$ cat src/rtl/param_parking_controller_pkg.sv
// Shared definitions for the parking entry-gate controller: FSM state
// encodings and the cause recorded when the gate is blocked.
package param_parking_controller_pkg;

  typedef enum logic [2:0] {
    IDLE     = 3'd0,
    WAIT_PIN = 3'd1,
    BAD_PIN  = 3'd2,
    OPEN     = 3'd3,
    CLOSING  = 3'd4,
    BLOCKED  = 3'd5
  } state_t;

  typedef enum logic [1:0] {
    CAUSE_NONE     = 2'd0,
    CAUSE_PIN      = 2'd1,
    CAUSE_TAILGATE = 2'd2
  } cause_t;

endpackage

$ cat src/rtl/param_parking_controller_occupancy_counter.sv
// Saturating up/down vehicle counter; a simultaneous inc and dec cancel out.
module occupancy_counter #(
  parameter int CAPACITY = 8
) (
  input  logic                               clk,
  input  logic                               rst,
  input  logic                               inc,
  input  logic                               dec,
  output logic [$clog2(CAPACITY+1)-1:0]      count,
  output logic                               full
);

  localparam int W = $clog2(CAPACITY + 1);
  localparam logic [W-1:0] CAP = W'(CAPACITY);

  // NOTE: rst is synchronous, so it is tested inside the clocked branch only.
  always_ff @(posedge clk) begin
    if (rst) begin
      count <= '0;
    end else if (inc && !dec && count != CAP) begin
      count <= count + 1'b1;
    end else if (dec && !inc && count != '0) begin
      count <= count - 1'b1;
    end
  end

  assign full = (count == CAP);

endmodule

$ cat src/rtl/param_parking_controller.sv
// Entry-gate controller: PIN check with attempt limit, gate handshake,
// tailgate detection and occupancy tracking. Optional PARKING_TIMEOUT_EN
// adds a PIN-entry timeout in WAIT_PIN.
module param_parking_controller
  import param_parking_controller_pkg::*;
#(
  parameter int                CODE_W         = 16,
  parameter logic [CODE_W-1:0] CORRECT_CODE   = 16'h5990,
  parameter int                MAX_ATTEMPTS   = 3,
  parameter int                CAPACITY       = 8,
  parameter int                TIMEOUT_CYCLES = 64
) (
  input  logic                                 clk,
  input  logic                                 rst,
  input  logic                                 vehicle_arrival,
  input  logic                                 vehicle_left,
  input  logic [CODE_W-1:0]                    code,
  input  logic                                 code_ack,
  input  logic                                 gate_ack,
  input  logic                                 vehicle_exit,
  input  logic                                 unblock,
  output logic                                 open_gate,
  output logic                                 close_gate,
  output logic                                 wrong_pin,
  output logic                                 blocked_gate,
  output logic                                 lot_full,
  output logic [$clog2(CAPACITY+1)-1:0]        occupancy,
  output logic [$clog2(MAX_ATTEMPTS+1)-1:0]    attempts
);

  localparam int ATT_W = $clog2(MAX_ATTEMPTS + 1);
  localparam logic [ATT_W-1:0] MAX_ATT = ATT_W'(MAX_ATTEMPTS);

  if (MAX_ATTEMPTS < 1 || CAPACITY < 1 || TIMEOUT_CYCLES < 2) begin : g_param_check
    $error("param_parking_controller: illegal parameter value");
  end

  state_t            state, state_next;
  cause_t            cause, cause_next;
  logic [ATT_W-1:0]  attempts_next;
  logic              inc;
  logic              timeout;

`ifdef PARKING_TIMEOUT_EN
  localparam int TMR_W = $clog2(TIMEOUT_CYCLES);
  logic [TMR_W-1:0] timer;

  // Every path into WAIT_PIN passes through another state, which zeroes the timer.
  always_ff @(posedge clk) begin
    if (rst || state != WAIT_PIN) timer <= '0;
    else                          timer <= timer + 1'b1;
  end

  assign timeout = (timer == TMR_W'(TIMEOUT_CYCLES - 1));
`else
  assign timeout = 1'b0;
`endif

  // NOTE: sequential state is written with non-blocking assignments only.
  always_ff @(posedge clk) begin
    if (rst) begin
      state    <= IDLE;
      cause    <= CAUSE_NONE;
      attempts <= '0;
    end else begin
      state    <= state_next;
      cause    <= cause_next;
      attempts <= attempts_next;
    end
  end

  // NOTE: every signal driven here gets a default first so no latch is inferred.
  always_comb begin
    state_next    = state;
    cause_next    = cause;
    attempts_next = attempts;
    inc           = 1'b0;
    case (state)
      IDLE: begin
        if (vehicle_arrival && !lot_full) state_next = WAIT_PIN;
      end
      WAIT_PIN: begin
        if (vehicle_left) begin
          state_next    = IDLE;
          attempts_next = '0;
        end else if (code_ack) begin
          if (code == CORRECT_CODE) begin
            state_next    = OPEN;
            attempts_next = '0;
          end else begin
            state_next = BAD_PIN;
          end
        end else if (timeout) begin
          state_next    = IDLE;
          attempts_next = '0;
        end
      end
      BAD_PIN: begin
        if (!code_ack) begin
          attempts_next = attempts + 1'b1;
          if (attempts_next == MAX_ATT) begin
            state_next = BLOCKED;
            cause_next = CAUSE_PIN;
          end else begin
            state_next = WAIT_PIN;
          end
        end
      end
      OPEN: begin
        attempts_next = '0;
        if (vehicle_left) begin
          inc = 1'b1;
          if (vehicle_arrival) begin
            state_next = BLOCKED;
            cause_next = CAUSE_TAILGATE;
          end else begin
            state_next = CLOSING;
          end
        end
      end
      CLOSING: begin
        if (gate_ack) state_next = IDLE;
      end
      BLOCKED: begin
        if (unblock) begin
          state_next    = IDLE;
          cause_next    = CAUSE_NONE;
          attempts_next = '0;
        end
      end
      default: begin
        state_next    = IDLE;
        cause_next    = CAUSE_NONE;
        attempts_next = '0;
      end
    endcase
  end

  occupancy_counter #(
    .CAPACITY(CAPACITY)
  ) u_occupancy (
    .clk   (clk),
    .rst   (rst),
    .inc   (inc),
    .dec   (vehicle_exit),
    .count (occupancy),
    .full  (lot_full)
  );

  assign open_gate    = (state == OPEN);
  assign close_gate   = (state == CLOSING);
  assign wrong_pin    = (state == BLOCKED) && (cause == CAUSE_PIN);
  assign blocked_gate = (state == BLOCKED) && (cause == CAUSE_TAILGATE);

endmodule

$ cat config.mk
export PLATFORM = ihp-sg13g2
export DESIGN_NAME = param_parking_controller
export DESIGN_NICKNAME = d
export VERILOG_FILES = /design/src/rtl/param_parking_controller_pkg.sv /design/src/rtl/param_parking_controller_occupancy_counter.sv /design/src/rtl/param_parking_controller.sv
export SDC_FILE = /design/constraint.sdc
export NUM_CORES = 1
export LEC_CHECK = 0
export BUFFER_PORTS_ARGS = -buffer_cell sg13g2_buf_2
export CORE_AREA = 20 20 83 86
export DETAILED_ROUTE_END_ITERATION = 8
export DIE_AREA = 0 0 103 106
export GPL_TIMING_DRIVEN = 0
export PLACE_DENSITY = 0.78
export SLEW_MARGIN = 0
export SYNTH_ARGS = -nofsm -noshare
export SYNTH_HDL_FRONTEND = slang
export SYNTH_SLANG_ARGS = --single-unit
$ cat constraint.sdc
create_clock -name clk -period 1.5 [get_ports clk]
set_clock_uncertainty 0.15 [all_clocks]
set_input_delay 0 -clock clk [delete_from_list [all_inputs] [get_ports clk]]
set_output_delay 0 -clock clk [all_outputs]
set_load 0.005 [all_outputs]
## Yosys cells after proc, flatten, opt, wreduce, memory -nomap -nowiden

Index checks and enable logic that the tools add are counted.

- Add/sub/neg operators: 3
- Bitwise operators: 2
- Mux-type cells: 26
- Reductions and logical operators: 18
- Equality and inequality tests: 20

Operator list:

| operator | number |
|---|---|
| 2-to-1 mux 3 bit | 8 |
| 2-to-1 mux 2 bit | 9 |
| case mux 3 bit (6 select lines) | 1 |
| == test 16 x 15 -> 1 bit (second input constant) | 1 |
| case mux 2 bit (4 select lines) | 2 |
| inequality test 2 bit (second input constant) | 7 |
| AND reduction 6 bit | 2 |
| 2-to-1 mux 4 bit | 2 |
| logical AND 1 bit | 7 |
| == test 3 x 2 -> 1 bit (second input constant) | 2 |
| == test 3 bit (second input constant) | 2 |
| inequality test 3 bit (second input constant) | 2 |
| AND reduction 5 bit | 1 |
| adder 4 x 1 -> 4 bit (second input constant) | 1 |
| == test 2 bit (second input constant) | 2 |
| == test 4 bit (second input constant) | 1 |
| 2-to-1 mux 1 bit | 4 |
| inequality test 4 bit (second input constant) | 1 |
| nonzero test 4 bit | 1 |
| subtractor 4 x 1 -> 4 bit (second input constant) | 1 |
| == test 3 x 1 -> 1 bit (second input constant) | 1 |
| logical NOT 1 bit | 3 |
| logical NOT 3 bit | 1 |
| OR reduction 3 bit | 1 |
| 5 further kinds | 6 |

- Logic and storage cells: 73
- Bits of input ports: 24
- Output and inout bits: 11
- Flip-flop bits (word level): 11

## Logic depth before layout (Yosys ltp)

Gate-level depths: netlist (run 1).

- Depth after elaboration: 7
- Mapped depth: 6
- Depth with buffers taken out: 5

## Modules after synthesis

A second synthesis (run 1) with hierarchy kept.

- Cells, all modules: 124
- Area, all modules: 1,650.9 sq um

By module, submodules not included:

| module | cells an instance | area an instance (sq um) | times used | seq. area each (sq um) |
|---|---|---|---|---|
| param_parking_controller | 81 | 1,072.2 | 1 | 342.9 |
| occupancy_counter | 43 | 578.7 | 1 | 196.0 |

## Least setup slack after synthesis (run 1)

No wires, ideal clock.

- Kind: register to register
- From: reg state[0]
- To: reg u_occupancy.count[3]
- Library setup time: 0.129 ns
- Clock period less this slack: 1.162 ns
- Data arrival time: 0.883 ns
- Data required time: 1.221 ns
- Buffers on the path: 0
- Setup slack: 0.338 ns
- Cell stages (with the launch flop): 6
- Cell sequence: dfrbpq_1 > nand3b_1 > or4_1 > nor2_2 > mux2_1 > nor3_1

- Cells in the longest elaborated chain, start to end: 6
- Elaborated cells between the ends (all ways): 9
- Classes of those cells: eq/ne: 1; mux: 2; reduce/logical: 6

Ends and longest elaborated chain:

| what | RTL line | source |
|---|---|---|
| start, declared | param_parking_controller.sv:38 | `state_t state, state_next;` |
| start signal, assigned | param_parking_controller.sv:66 | `state <= state_next;` |
| == test 3 x 2 -> 1 bit * | param_parking_controller.sv:78 | `case (state)` |
| 2-to-1 mux 1 bit * | param_parking_controller.sv:78 |  |
| logical NOT 1 bit | param_parking_controller_occupancy_counter.sv:22 | `end else if (dec && !inc && count != '0) begin` |
| logical AND 1 bit (2 in series) | param_parking_controller_occupancy_counter.sv:22 |  |
| nonzero test 2 bit (no source line) | n/a |  |
| end signal, assigned | param_parking_controller_occupancy_counter.sv:21 | `count <= count + 1'b1;` |
| end signal, assigned | param_parking_controller_occupancy_counter.sv:23 | `count <= count - 1'b1;` |
| end, declared | param_parking_controller_occupancy_counter.sv:9 | `output logic [$clog2(CAPACITY+1)-1:0] count,` |

Every way passes the cells marked *; elsewhere a longest branch is shown, timed or not.
A chain may end at the register's enable or synchronous reset.

## Worst setup path after layout (run 1)

- From: reg state[0]
- To: reg state[1]

- Cells in the longest elaborated chain, start to end: 3
- Elaborated cells between the ends (all ways): 14
- Classes of those cells: eq/ne: 11; mux: 1; reduce/logical: 2

Ends and longest elaborated chain:

| what | RTL line |
|---|---|
| == test 3 x 1 -> 1 bit, or another cell as far along | param_parking_controller.sv:78 |
| inequality test 3 bit (no source line) / inequality test 2 bit (equally long branches) | n/a |
| AND reduction 6 bit (no source line) | n/a |

Parallel ways exist; a longest one is shown, timed or not.

==> reports/metrics.yaml, run 1 <==
synthesis:
  synth_top_area_cell: "sg13g2_dfrbpq_1"
  yosys-top-cells-area: "sg13g2_dfrbpq_1 (32%), sg13g2_o21ai_1 (9.7%), sg13g2_nor2_1 (6.1%), sg13g2_nor2b_1 (5.4%), sg13g2_inv_1 (3.9%)"
  synthCells: 133
  yosys_warnings: 1
  share_of_the_synthesized_area_in_the_top_cell_type: 0.321
  yosysSeqAreaShare: 0.321
  synth.ff_latch_count: 11
  synth.lib_cells_used.distinct: 27
  syn_area_per_cell_um2: 12.6
  summed_instance_area_of_the_synthesized_netlist_mm2: 0.00168
clock_network:
  cts.root.buffer_cell: "sg13g2_buf_2"
  cts_inserted_buffers: 3
  cts_buffer_depth: 2
  h-tree-depth: 1
  cts_sinks: 11
  clk_pin_slew_worst_paths_ns: 0.07
  clkLatencyLatePin_ns: 0.17
  tritoncts_clock_tree: "done"
  cts_setup_buffers: 0
setup_path:
  path_class: "reg -> reg"
  cp_data_arrival_time_ns: 1.23
  worst_r2r_path_depth: 7
  critical_path_required_ns: 1.38
  worst_r2r_setup_slack_ns: 0.14
  worst_setup_start_kind: "flop"
  critical_path_peak_fanout: 8
  cp-end-kind: "flop"
  r2r_start: "state[0]"
  r2r-end: "state[1]"
detailed_routing:
  final_antenna_net_count: 0
  drt-vias-per-instance: 5.64
  routed_wirelength_normalized_by_instance_count_um: 20.8
  first_pass_iters: 4
  routed_wl_um: 4010
  via_count: 1088
  detailedRoute.firstIterationViolations: 97
  detail_route.drc_violations: 0
cells_and_area:
  nFillCells: 217
  final_layout_size_suffix_gt1_frac: 0.223
  syn2layout_area_growth_pct: 34.8
  final_net_count: 218
  final_area_mm2: 0.00226
  antenna-diode-count: 0
hold_path:
  holdPathEnd: "state[0]"
  hold_class: "in -> reg"
  worstHoldStart: "code[4]"
  whs_path_depth: 5
die:
  tapCellCount: 0
  floorplan.die_area_mm2: 0.0109
  std_cell_rows: 16
  floorplan.core_area_mm2: 0.00377
  start_util: 0.444
  die_width_um: 103
  die_height_um: 106
  io_pins: 35
timing:
  max_freq_mhz: 736
  worst_slew_pin_slew_ns: 0.235
  final.hold.worst_slack_ns: 0.0153
  min_period_over_period: 0.906
  timing.final.max_slew_violations: 0
  rsz0062_at_grt: "false"
  worst_slew_margin_rel: 0.906
  fanout_violations: 0
  final_period_minus_worst_setup_slack_ns: 1.36
  setup_slack_ns: 0.141
  fin_setup_tns_ns: 0
  hold_viol_final: 0
  setup-violations-final: 0
power_and_ir_drop:
  p_sw_frac: 0.224
  vdd_drop_max_mv: 4.14
  power.leakage_nw: 105
  post-layout-total-power_mw: 0.684
  power.sequential.fraction: 0.615
  clock_power_share: 0.161
  sw_power_mw: 0.153
  power_per_cell_area_mw_per_mm2: 303
  p_int_mw: 0.531
  power_frac_comb: 0.224
placement:
  placement.io_buffers: 34
  post_dp_cell_area_mm2: 0.00209
  gpl.final_weighted_congestion: 0.617
  post-place-ws_ns: 0.120
  place_hpwl_um: 3300
global_routing:
  grt.total_usage: 0.0523
  grt_max_degree: 9
  grt_overflow: 0
  number_of_global_route_vias_before_repair: 1020
  grt_pass1_wl_um: 6450
  grt_antenna_before_repair: 0
run_status:
  outcome: "completed"
run:
  drv_cap: 0
-- synth_stat cells --
library cell / number
sg13g2_inv_1: 12
sg13g2_buf_1: 1
sg13g2_nor4_1: 4
sg13g2_a221oi_1: 3
sg13g2_xnor2_1: 1
sg13g2_and2_1: 3
sg13g2_nand3b_1: 3
sg13g2_dfrbpq_1: 11
sg13g2_mux2_1: 3
sg13g2_or4_1: 2
sg13g2_nor2b_1: 10
sg13g2_inv_2: 1
sg13g2_a21oi_1: 5
sg13g2_tiehi: 1
sg13g2_o21ai_1: 18
sg13g2_or2_1: 7
sg13g2_nor3_1: 5
sg13g2_nand4_1: 5
sg13g2_buf_2: 2
sg13g2_nand2_1: 9
sg13g2_a22oi_1: 2
sg13g2_nand3_1: 1
sg13g2_nor2_1: 14
sg13g2_nor2_2: 1
sg13g2_buf_8: 1
sg13g2_a21o_1: 4
sg13g2_nand2b_1: 4
-- flip-flops by register name, indices dropped and copies added, names as in the netlist --
signal / cells
u_occupancy.count: 4
state: 3
attempts: 2
cause: 2
-- worst max-delay path by stage --
stage	from	end	slack, ns
2_1_floorplan	state[0]	u_occupancy.count[3]	0.34
3_3_place_gp	state[0]	u_occupancy.count[3]	0.23
3_5_place_dp	state[1]	attempts[1]	0.12
4_1_cts	state[1]	attempts[1]	0.08
5_1_grt	state[0]	state[1]	0.01
6_report	state[0]	state[1]	0.14
-- metrics by stage --
step	std cells	utilization
floorplan	143	-
global placement	177	0.545
detailed placement	181	0.553
CTS	193	0.596
global route	193	0.599
finish	193	0.599
-- logic make-up (layout without fill, tap and decap cells) --
logic type             Yosys count  in the layout  share of synthesized area
AO/OA/AOI/OAI                   32             32                      0.194
XOR/XNOR                         1              1                    0.00866
buffers and inverters           17             67                     0.0725
flip-flops                      11             11                      0.321
multiplexers                     3              3                     0.0325
other                            1             11                    0.00433
AND/OR/NAND/NOR                 68             68                      0.367
-- power groups by stage --
| stage | registers, mW | logic (mW) | clock network (mW) |
|---|---|---|---|
| 3_5_place_dp | 0.430 | 0.137 | 0 |
| 3_3_place_gp | 0.429 | 0.129 | 0 |
| 2_1_floorplan | 0.428 | 0.0902 | 0 |
| 6_report | 0.421 | 0.153 | 0.110 |
| 4_1_cts | 0.421 | 0.150 | 0.113 |
| 5_1_grt | 0.421 | 0.168 | 0.124 |
-- worst max-delay path: stages, from the launching register on --
cell and delay [ns]:
sg13g2_dfrbpq_1 0.24, sg13g2_buf_2 0.11, sg13g2_buf_1 0.16, sg13g2_or2_1 0.14, sg13g2_a21oi_1 0.05, sg13g2_o21ai_1 0.07, sg13g2_nand4_1 0.13, sg13g2_a221oi_1 0.15
-- area by class of cell --
cell class,instances,area [µm²],share of cell area
plain buffers,4,49.0,0.0217
multi-input cells,104,1020,0.451
repair buffers,46,468,0.207
tie cells,11,79.8,0.0353
clock buffers,3,27.2,0.0120
clock inverters,1,5.44,0.00241
inverters,13,72.6,0.0321
flip-flops and latches,11,539,0.238
-- layout by cell type (no fill, tap or decap), drive strengths merged --
| cell type | synthesis | final |
|---|---|---|
| a21o | 4 | 4 |
| nor2b | 10 | 10 |
| nand3b | 3 | 3 |
| dfrbpq | 11 | 11 |
| a221oi | 3 | 3 |
| mux2 | 3 | 3 |
| xnor2 | 1 | 1 |
| nand3 | 1 | 1 |
| or4 | 2 | 2 |
| nor4 | 4 | 4 |
| a22oi | 2 | 2 |
| nand4 | 5 | 5 |
| nor3 | 5 | 5 |
| and2 | 3 | 3 |
| nand2b | 4 | 4 |
| a21oi | 5 | 5 |
| nor2 | 15 | 15 |
| dlygate4sd3 | 0 | 8 |
| inv | 13 | 14 |
| o21ai | 18 | 18 |
| or2 | 7 | 7 |
| buf | 4 | 45 |
| tiehi | 1 | 11 |
| nand2 | 9 | 9 |
-- timing repair --
action,CTS,global route
endpoints found under the setup margin,0,1
gates resized for setup,0,1
hold buffers,8,0
endpoints found under the hold margin,9,0
-- metal layers --
metal	vias up	routed length, µm	global-route usage
Metal1	579	-	-
Metal2	471	1950	0.135
Metal3	38	1910	0.0823
Metal4	0	148	0
Metal5	-	0	0
No activity file was read; power rests on OpenSTA's default activity.
==> inputs of run 2 (changes only) <==
--- a/config.mk
+++ b/config.mk
@@ -10,7 +10,7 @@
 export DETAILED_ROUTE_END_ITERATION = 8
 export DIE_AREA = 0 0 103 106
 export GPL_TIMING_DRIVEN = 0
-export PLACE_DENSITY = 0.78
+export PLACE_DENSITY = 0.74
 export SLEW_MARGIN = 0
 export SYNTH_ARGS = -nofsm -noshare
 export SYNTH_HDL_FRONTEND = slang
==> run 2 against run 1 <==
Compared with the run above: count of clock-buffer cells in the layout stayed put; via count down 0.64%; clock power hardly changed; fmax decreased by 2.0%; register-to-register slack worse by 0.03 ns; largest power group unchanged.
==> reports/metrics.yaml, run 2 (synthesized netlist as in run 1, its figures left out) <==
cells_and_area:
  most-common-layout-cells: "sg13g2_buf_2 (40), sg13g2_o21ai_1 (18), sg13g2_nor2_1 (14)"  # was sg13g2_buf_2 (39), sg13g2_o21ai_1 (18), sg13g2_nor2_1 (14)
  antenna-diode-count: 0  # unchanged
  final_area_mm2: 0.00225  # was 0.00226 mm²
  nFillCells: 220  # was 217
  final_layout_size_suffix_gt1_frac: 0.229  # was 0.223
  final_net_count: 217  # was 218
  mostFrequentLayoutCell: "sg13g2_buf_2"  # unchanged
  largest_register_ff_count: 4  # unchanged
  reg_top3: "u_occupancy.count: 4 flops, state: 3 flops"  # unchanged
  largest_register: "u_occupancy.count"  # unchanged
  layout.cells.non_filler: 192  # was 193
  syn2layout_area_growth_pct: 34.0  # was 34.8%
detailed_routing:
  routed_wirelength_normalized_by_instance_count_um: 21.5  # was 20.8 µm
  drt-vias-per-instance: 5.63  # was 5.64
  detailedRoute.firstIterationViolations: 80  # was 97
  detail_route.drc_violations: 0  # unchanged
  via_count: 1081  # was 1088
  final_antenna_net_count: 0  # unchanged
  first_pass_iters: 4  # unchanged
  routed_wl_um: 4120  # was 4010 µm
run_status:
  outcome: "completed"  # unchanged
clock_network:
  cts_inserted_buffers: 3  # unchanged
  cts_setup_buffers: 0  # unchanged
  h-tree-depth: 1  # unchanged
  cts_sinks: 11  # unchanged
  clkLatencyLatePin_ns: 0.17  # about the same
  cts_buffer_depth: 2  # unchanged
  tritoncts_clock_tree: "done"  # unchanged
  clk_pin_slew_worst_paths_ns: 0.08  # was 0.07 ns
  cts.root.buffer_cell: "sg13g2_buf_2"  # unchanged
timing:
  setup_slack_ns: 0.113  # was 0.141 ns
  setup-violations-final: 0  # unchanged
  fin_setup_tns_ns: 0  # unchanged
  timing.final.max_slew_violations: 0  # unchanged
  rsz0062_at_grt: "false"  # unchanged
  worst_slew_pin_slew_ns: 0.239  # was 0.235 ns
  worst_slew_margin_rel: 0.904  # was 0.906
  min_period_over_period: 0.924  # was 0.906
  max_freq_mhz: 721  # was 736 MHz
  fanout_violations: 0  # unchanged
  final_period_minus_worst_setup_slack_ns: 1.39  # was 1.36 ns
  hold_viol_final: 0  # unchanged
setup_path:
  cp-end-kind: "flop"  # unchanged
  worst_setup_start_kind: "flop"  # unchanged
  path_class: "reg -> reg"  # unchanged
  cp_data_arrival_time_ns: 1.29  # was 1.23 ns
  critical_path_peak_fanout: 8  # unchanged
  critical_path_required_ns: 1.41  # was 1.38 ns
placement:
  placement.io_buffers: 34  # unchanged
  post-place-ws_ns: 0.0935  # was 0.120 ns
  gpl.final_weighted_congestion: 0.633  # was 0.617
  post_dp_cell_area_mm2: 0.00209  # unchanged
  post-place-cells: 181  # unchanged
  place_hpwl_um: 3390  # was 3300 µm
die:
  io_pins: 35  # unchanged
  floorplan.core_area_mm2: 0.00377  # unchanged
  die_width_um: 103  # unchanged
  start_util: 0.444  # unchanged
  tapCellCount: 0  # unchanged
  std_cell_rows: 16  # unchanged
  die_height_um: 106  # unchanged
  floorplan.die_area_mm2: 0.0109  # unchanged
global_routing:
  grt.total_usage: 0.0558  # was 0.0523
  number_of_global_route_vias_before_repair: 1120  # was 1020
  grt_overflow: 0  # unchanged
  grt_antenna_before_repair: 0  # unchanged
  grt_max_degree: 9  # unchanged
  grt_pass1_wl_um: 6780  # was 6450 µm
power_and_ir_drop:
  vdd_drop_max_mv: 3.24  # was 4.14 mV
  post-layout-total-power_mw: 0.689  # was 0.684 mW
  power_per_cell_area_mw_per_mm2: 307  # was 303 mW/mm²
  power.leakage_nw: 105  # about the same
hold_path:
  hold_class: "in -> reg"  # unchanged
run:
  drv_cap: 0  # unchanged
-- run 2: final timing paths --
kind / slack (ns) / cells past startpoint / startpoint / endpoint
setup / recovery: 0.11 / 7 / state[1] / attempts[1]
hold reg to reg: 0.20 / 2 / u_occupancy.count[1] / u_occupancy.count[2]
hold / removal: 0.02 / 4 / vehicle_left / state[0]
setup reg to reg: 0.11 / 7 / state[1] / attempts[1]
-- run 2: critical path: stages, from the launching register on --
cell	delay (ns)
sg13g2_dfrbpq_1	0.24
sg13g2_buf_8	0.10
sg13g2_buf_1	0.17
sg13g2_inv_2	0.09
sg13g2_nor4_2	0.20
sg13g2_nand3b_1	0.13
sg13g2_o21ai_1	0.11
sg13g2_a21o_1	0.09
-- run 2: where the power goes --
group | switching [mW] | internal [mW]
Clock | 0.0693 | 0.0423
Sequential | 0.0100 | 0.412
Combinational | 0.0786 | 0.0767
-- run 2: cell type report --
cell class / instances / area, µm² / area share
Buffer: 4 / 49.0 / 0.0218
Sequential cell: 11 / 539 / 0.240
Tie cell: 11 / 79.8 / 0.0355
Inverter: 13 / 72.6 / 0.0323
Clock buffer: 3 / 27.2 / 0.0121
Multi-Input combinational cell: 104 / 1020 / 0.454
Timing Repair Buffer: 45 / 454 / 0.202
Clock inverter: 1 / 5.44 / 0.00242
-- run 2: through the flow --
stage	util	hold WS, ns
finish	0.595	0.0185
global route	0.595	0.0241
CTS	0.592	0.0109
detailed placement	0.553	0.0836
global placement	0.545	0.0803
floorplan	-	-0.0316
-- run 2: routing by layer --
layer   vias to the layer above  track usage  part of all wire  routed length (µm)
Metal5                        -            0                 0                   0
Metal4                        0            0             0.026                 108
Metal3                       21       0.0908              0.48                1990
Metal2                      483        0.139              0.49                2020
Metal1                      577            -                 -                   -
-- run 2: timing repair --
item | CTS | global route
gates resized for setup | 0 | 2
hold buffers | 7 | 0
endpoints found under the setup margin | 0 | 2
endpoints found under the hold margin | 9 | 0
==> inputs of run 3 (changes only) <==
==> constraint.sdc (replaced) <==
create_clock -name clk -period 1.5 [get_ports clk]
set_clock_uncertainty 0.15 [all_clocks]
set_input_delay 0.15 -clock clk [delete_from_list [all_inputs] [get_ports clk]]
set_output_delay 0.15 -clock clk [all_outputs]
set_load 0.005 [all_outputs]
==> run 3 against run 2 <==
Compared with the run above: design area down 5.1%; setup slack improved by 0.0063 ns; fmax up 0.46%; count of clock-buffer cells in the layout unchanged; total power shrank 1.6%; first-iteration DRC count is 13% lower; clock power is essentially flat; routed wire length shrank 1.2%; critical endpoint is now state[1].
==> reports/metrics.yaml, run 3 (synthesized netlist as in run 1, its figures left out) <==
clock_network:
  cts_inserted_buffers: 3  # unchanged
  tritoncts_clock_tree: "done"  # unchanged
  h-tree-depth: 1  # unchanged
  cts.root.buffer_cell: "sg13g2_buf_2"  # unchanged
  cts_sinks: 11  # unchanged
  clk_pin_slew_worst_paths_ns: 0.08  # about the same
  clkLatencyLatePin_ns: 0.17  # about the same
  cts_buffer_depth: 2  # unchanged
setup_path:
  slowest_cell_on_the_critical_path: "sg13g2_dfrbpq_1"  # unchanged
  worst_setup_start_kind: "flop"  # unchanged
  path_cells: "buf_8 -> buf_1 -> nor2b_1 -> o21ai_1 -> nand2_1 -> nor2b_1 -> a221oi_1"  # was buf_8 -> buf_1 -> inv_2 -> nor4_2 -> nand3b_1 -> o21ai_1 -> a21o_1
  cp_common_cell: "sg13g2_nor2b_1"
  critical_path_required_ns: 1.38  # was 1.41 ns
  path_class: "reg -> reg"  # unchanged
  longest_individual_stage_delay_on_the_worst_path_ns: 0.24  # about the same
  kind_of_cell_with_the_highest_combined_delay_on_the_critical_path: "simple AND/OR/NAND/NOR gates"  # was buffers and inverters
  cp-end-kind: "flop"  # unchanged
  critical_path_peak_fanout: 8  # unchanged
  cp_data_arrival_time_ns: 1.26  # was 1.29 ns
  path_buf_inv: 2  # was 3
placement:
  place_hpwl_um: 3390  # unchanged
  post-place-ws_ns: 0.0935  # unchanged
  gpl.final_weighted_congestion: 0.633  # unchanged
  placement.io_buffers: 34  # unchanged
  post_dp_cell_area_mm2: 0.00209  # unchanged
power_and_ir_drop:
  power_per_cell_area_mw_per_mm2: 318  # was 307 mW/mm²
  vdd_drop_max_mv: 3.24  # about the same
  power.leakage_nw: 109  # was 105 nW
detailed_routing:
  via_count: 1046  # was 1081
  routed_wl_um: 4070  # was 4120 µm
  detailedRoute.firstIterationViolations: 70  # was 80
  final_antenna_net_count: 0  # unchanged
  routed_wirelength_normalized_by_instance_count_um: 22.0  # was 21.5 µm
  drt-vias-per-instance: 5.65  # was 5.63
  first_pass_iters: 4  # unchanged
  detail_route.drc_violations: 0  # unchanged
die:
  tapCellCount: 0  # unchanged
  start_util: 0.444  # unchanged
  die_height_um: 106  # unchanged
  die_width_um: 103  # unchanged
  floorplan.core_area_mm2: 0.00377  # unchanged
  io_pins: 35  # unchanged
  floorplan.die_area_mm2: 0.0109  # unchanged
  std_cell_rows: 16  # unchanged
run:
  drv_cap: 0  # unchanged
timing:
  final_period_minus_worst_setup_slack_ns: 1.38  # was 1.39 ns
  max_freq_mhz: 725  # was 721 MHz
  setup-violations-final: 0  # unchanged
  setup_slack_ns: 0.120  # was 0.113 ns
  timing.final.max_slew_violations: 0  # unchanged
  fin_setup_tns_ns: 0  # unchanged
  rsz0062_at_grt: "false"  # unchanged
  final.hold.worst_slack_ns: 0.0532  # was 0.0185 ns
  min_period_over_period: 0.920  # was 0.924
  worst_slew_margin_rel: 0.905  # was 0.904
  fanout_violations: 0  # unchanged
  hold_viol_final: 0  # unchanged
  worst_slew_pin_slew_ns: 0.239  # about the same
global_routing:
  number_of_global_route_vias_before_repair: 1104  # was 1120
  grt_antenna_before_repair: 0  # unchanged
  grt_max_degree: 9  # unchanged
  grt.total_usage: 0.0554  # was 0.0558
  grt_overflow: 0  # unchanged
  grt_pass1_wl_um: 6690  # was 6780 µm
cells_and_area:
  reg_top3: "u_occupancy.count: 4 flops, state: 3 flops"  # unchanged
  fraction_of_the_core_area_covered_by_cells_at_the_end_of_the_flow: 0.565  # was 0.595
  final_net_count: 210  # was 217
  final_layout_size_suffix_gt1_frac: 0.238  # was 0.229
  most-common-layout-cells: "sg13g2_buf_2 (40), sg13g2_o21ai_1 (18), sg13g2_nor2_1 (14)"  # unchanged
  antenna-diode-count: 0  # unchanged
  largest_register: "u_occupancy.count"  # unchanged
  final_area_mm2: 0.00213  # was 0.00225 mm²
  syn2layout_area_growth_pct: 27.2  # was 34.0%
  largest_register_ff_count: 4  # unchanged
  mostFrequentLayoutCell: "sg13g2_buf_2"  # unchanged
run_status:
  outcome: "completed"  # unchanged
hold_path:
  hold_class: "in -> reg"  # unchanged
-- run 3: cell count changes in the layout (fill, tap and decap cells not counted) --
cell,before,now
sg13g2_dlygate4sd3_1,7,0
-- run 3: worst reg2reg max path, stage by stage (launching register included) --
cell             delay (ns)
sg13g2_dfrbpq_1        0.24
sg13g2_buf_8           0.10
sg13g2_buf_1           0.16
sg13g2_nor2b_1         0.15
sg13g2_o21ai_1         0.10
sg13g2_nand2_1         0.12
sg13g2_nor2b_1         0.05
sg13g2_a221oi_1        0.16
-- run 3: final timing paths --
kind / start / endpoint / slack [ns] / cells after the start
hold / removal: code_ack / state[1] / 0.05 / 3
setup reg to reg: state[1] / state[1] / 0.12 / 7
hold reg to reg: u_occupancy.count[1] / u_occupancy.count[2] / 0.20 / 2
setup / recovery: state[1] / state[1] / 0.12 / 7
-- run 3: through the flow --
step	power [mW]	instances
final	0.678	185
after global placement	0.558	177
after detailed placement	0.569	181
after global routing	0.708	185
after floorplan	0.518	143
after CTS	0.677	185
-- run 3: repair_timing --
| item | in CTS | in global routing |
|---|---|---|
| setup endpoints to repair | 0 | 2 |
| setup buffers | 0 | 0 |
| hold buffers | 0 | 0 |
| gates resized for setup | 0 | 2 |
| hold endpoints to repair | 0 | 0 |
-- run 3: area by class of cell --
cell class | instances | area, µm²
multi-input cells | 104 | 1020
repair buffers | 38 | 339
plain buffers | 4 | 49.0
fillers | 232 | 1640
clock inverters | 1 | 5.44
inverters | 13 | 72.6
flip-flops and latches | 11 | 539
clock buffers | 3 | 27.2
tie cells | 11 | 79.8
-- run 3: power breakdown --
group          total, mW  internal (mW)  switching, mW
combinational      0.144         0.0673         0.0771
clock              0.111         0.0422         0.0689
sequential         0.422          0.412         0.0103
total              0.678          0.521          0.156
-- run 3: per-layer routing --
layer	vias to the layer above	GRT usage	routed length, µm
Metal1	563	-	-
Metal4	0	0	68
Metal3	17	0.0915	1990
Metal5	-	0	0
Metal2	466	0.137	2010
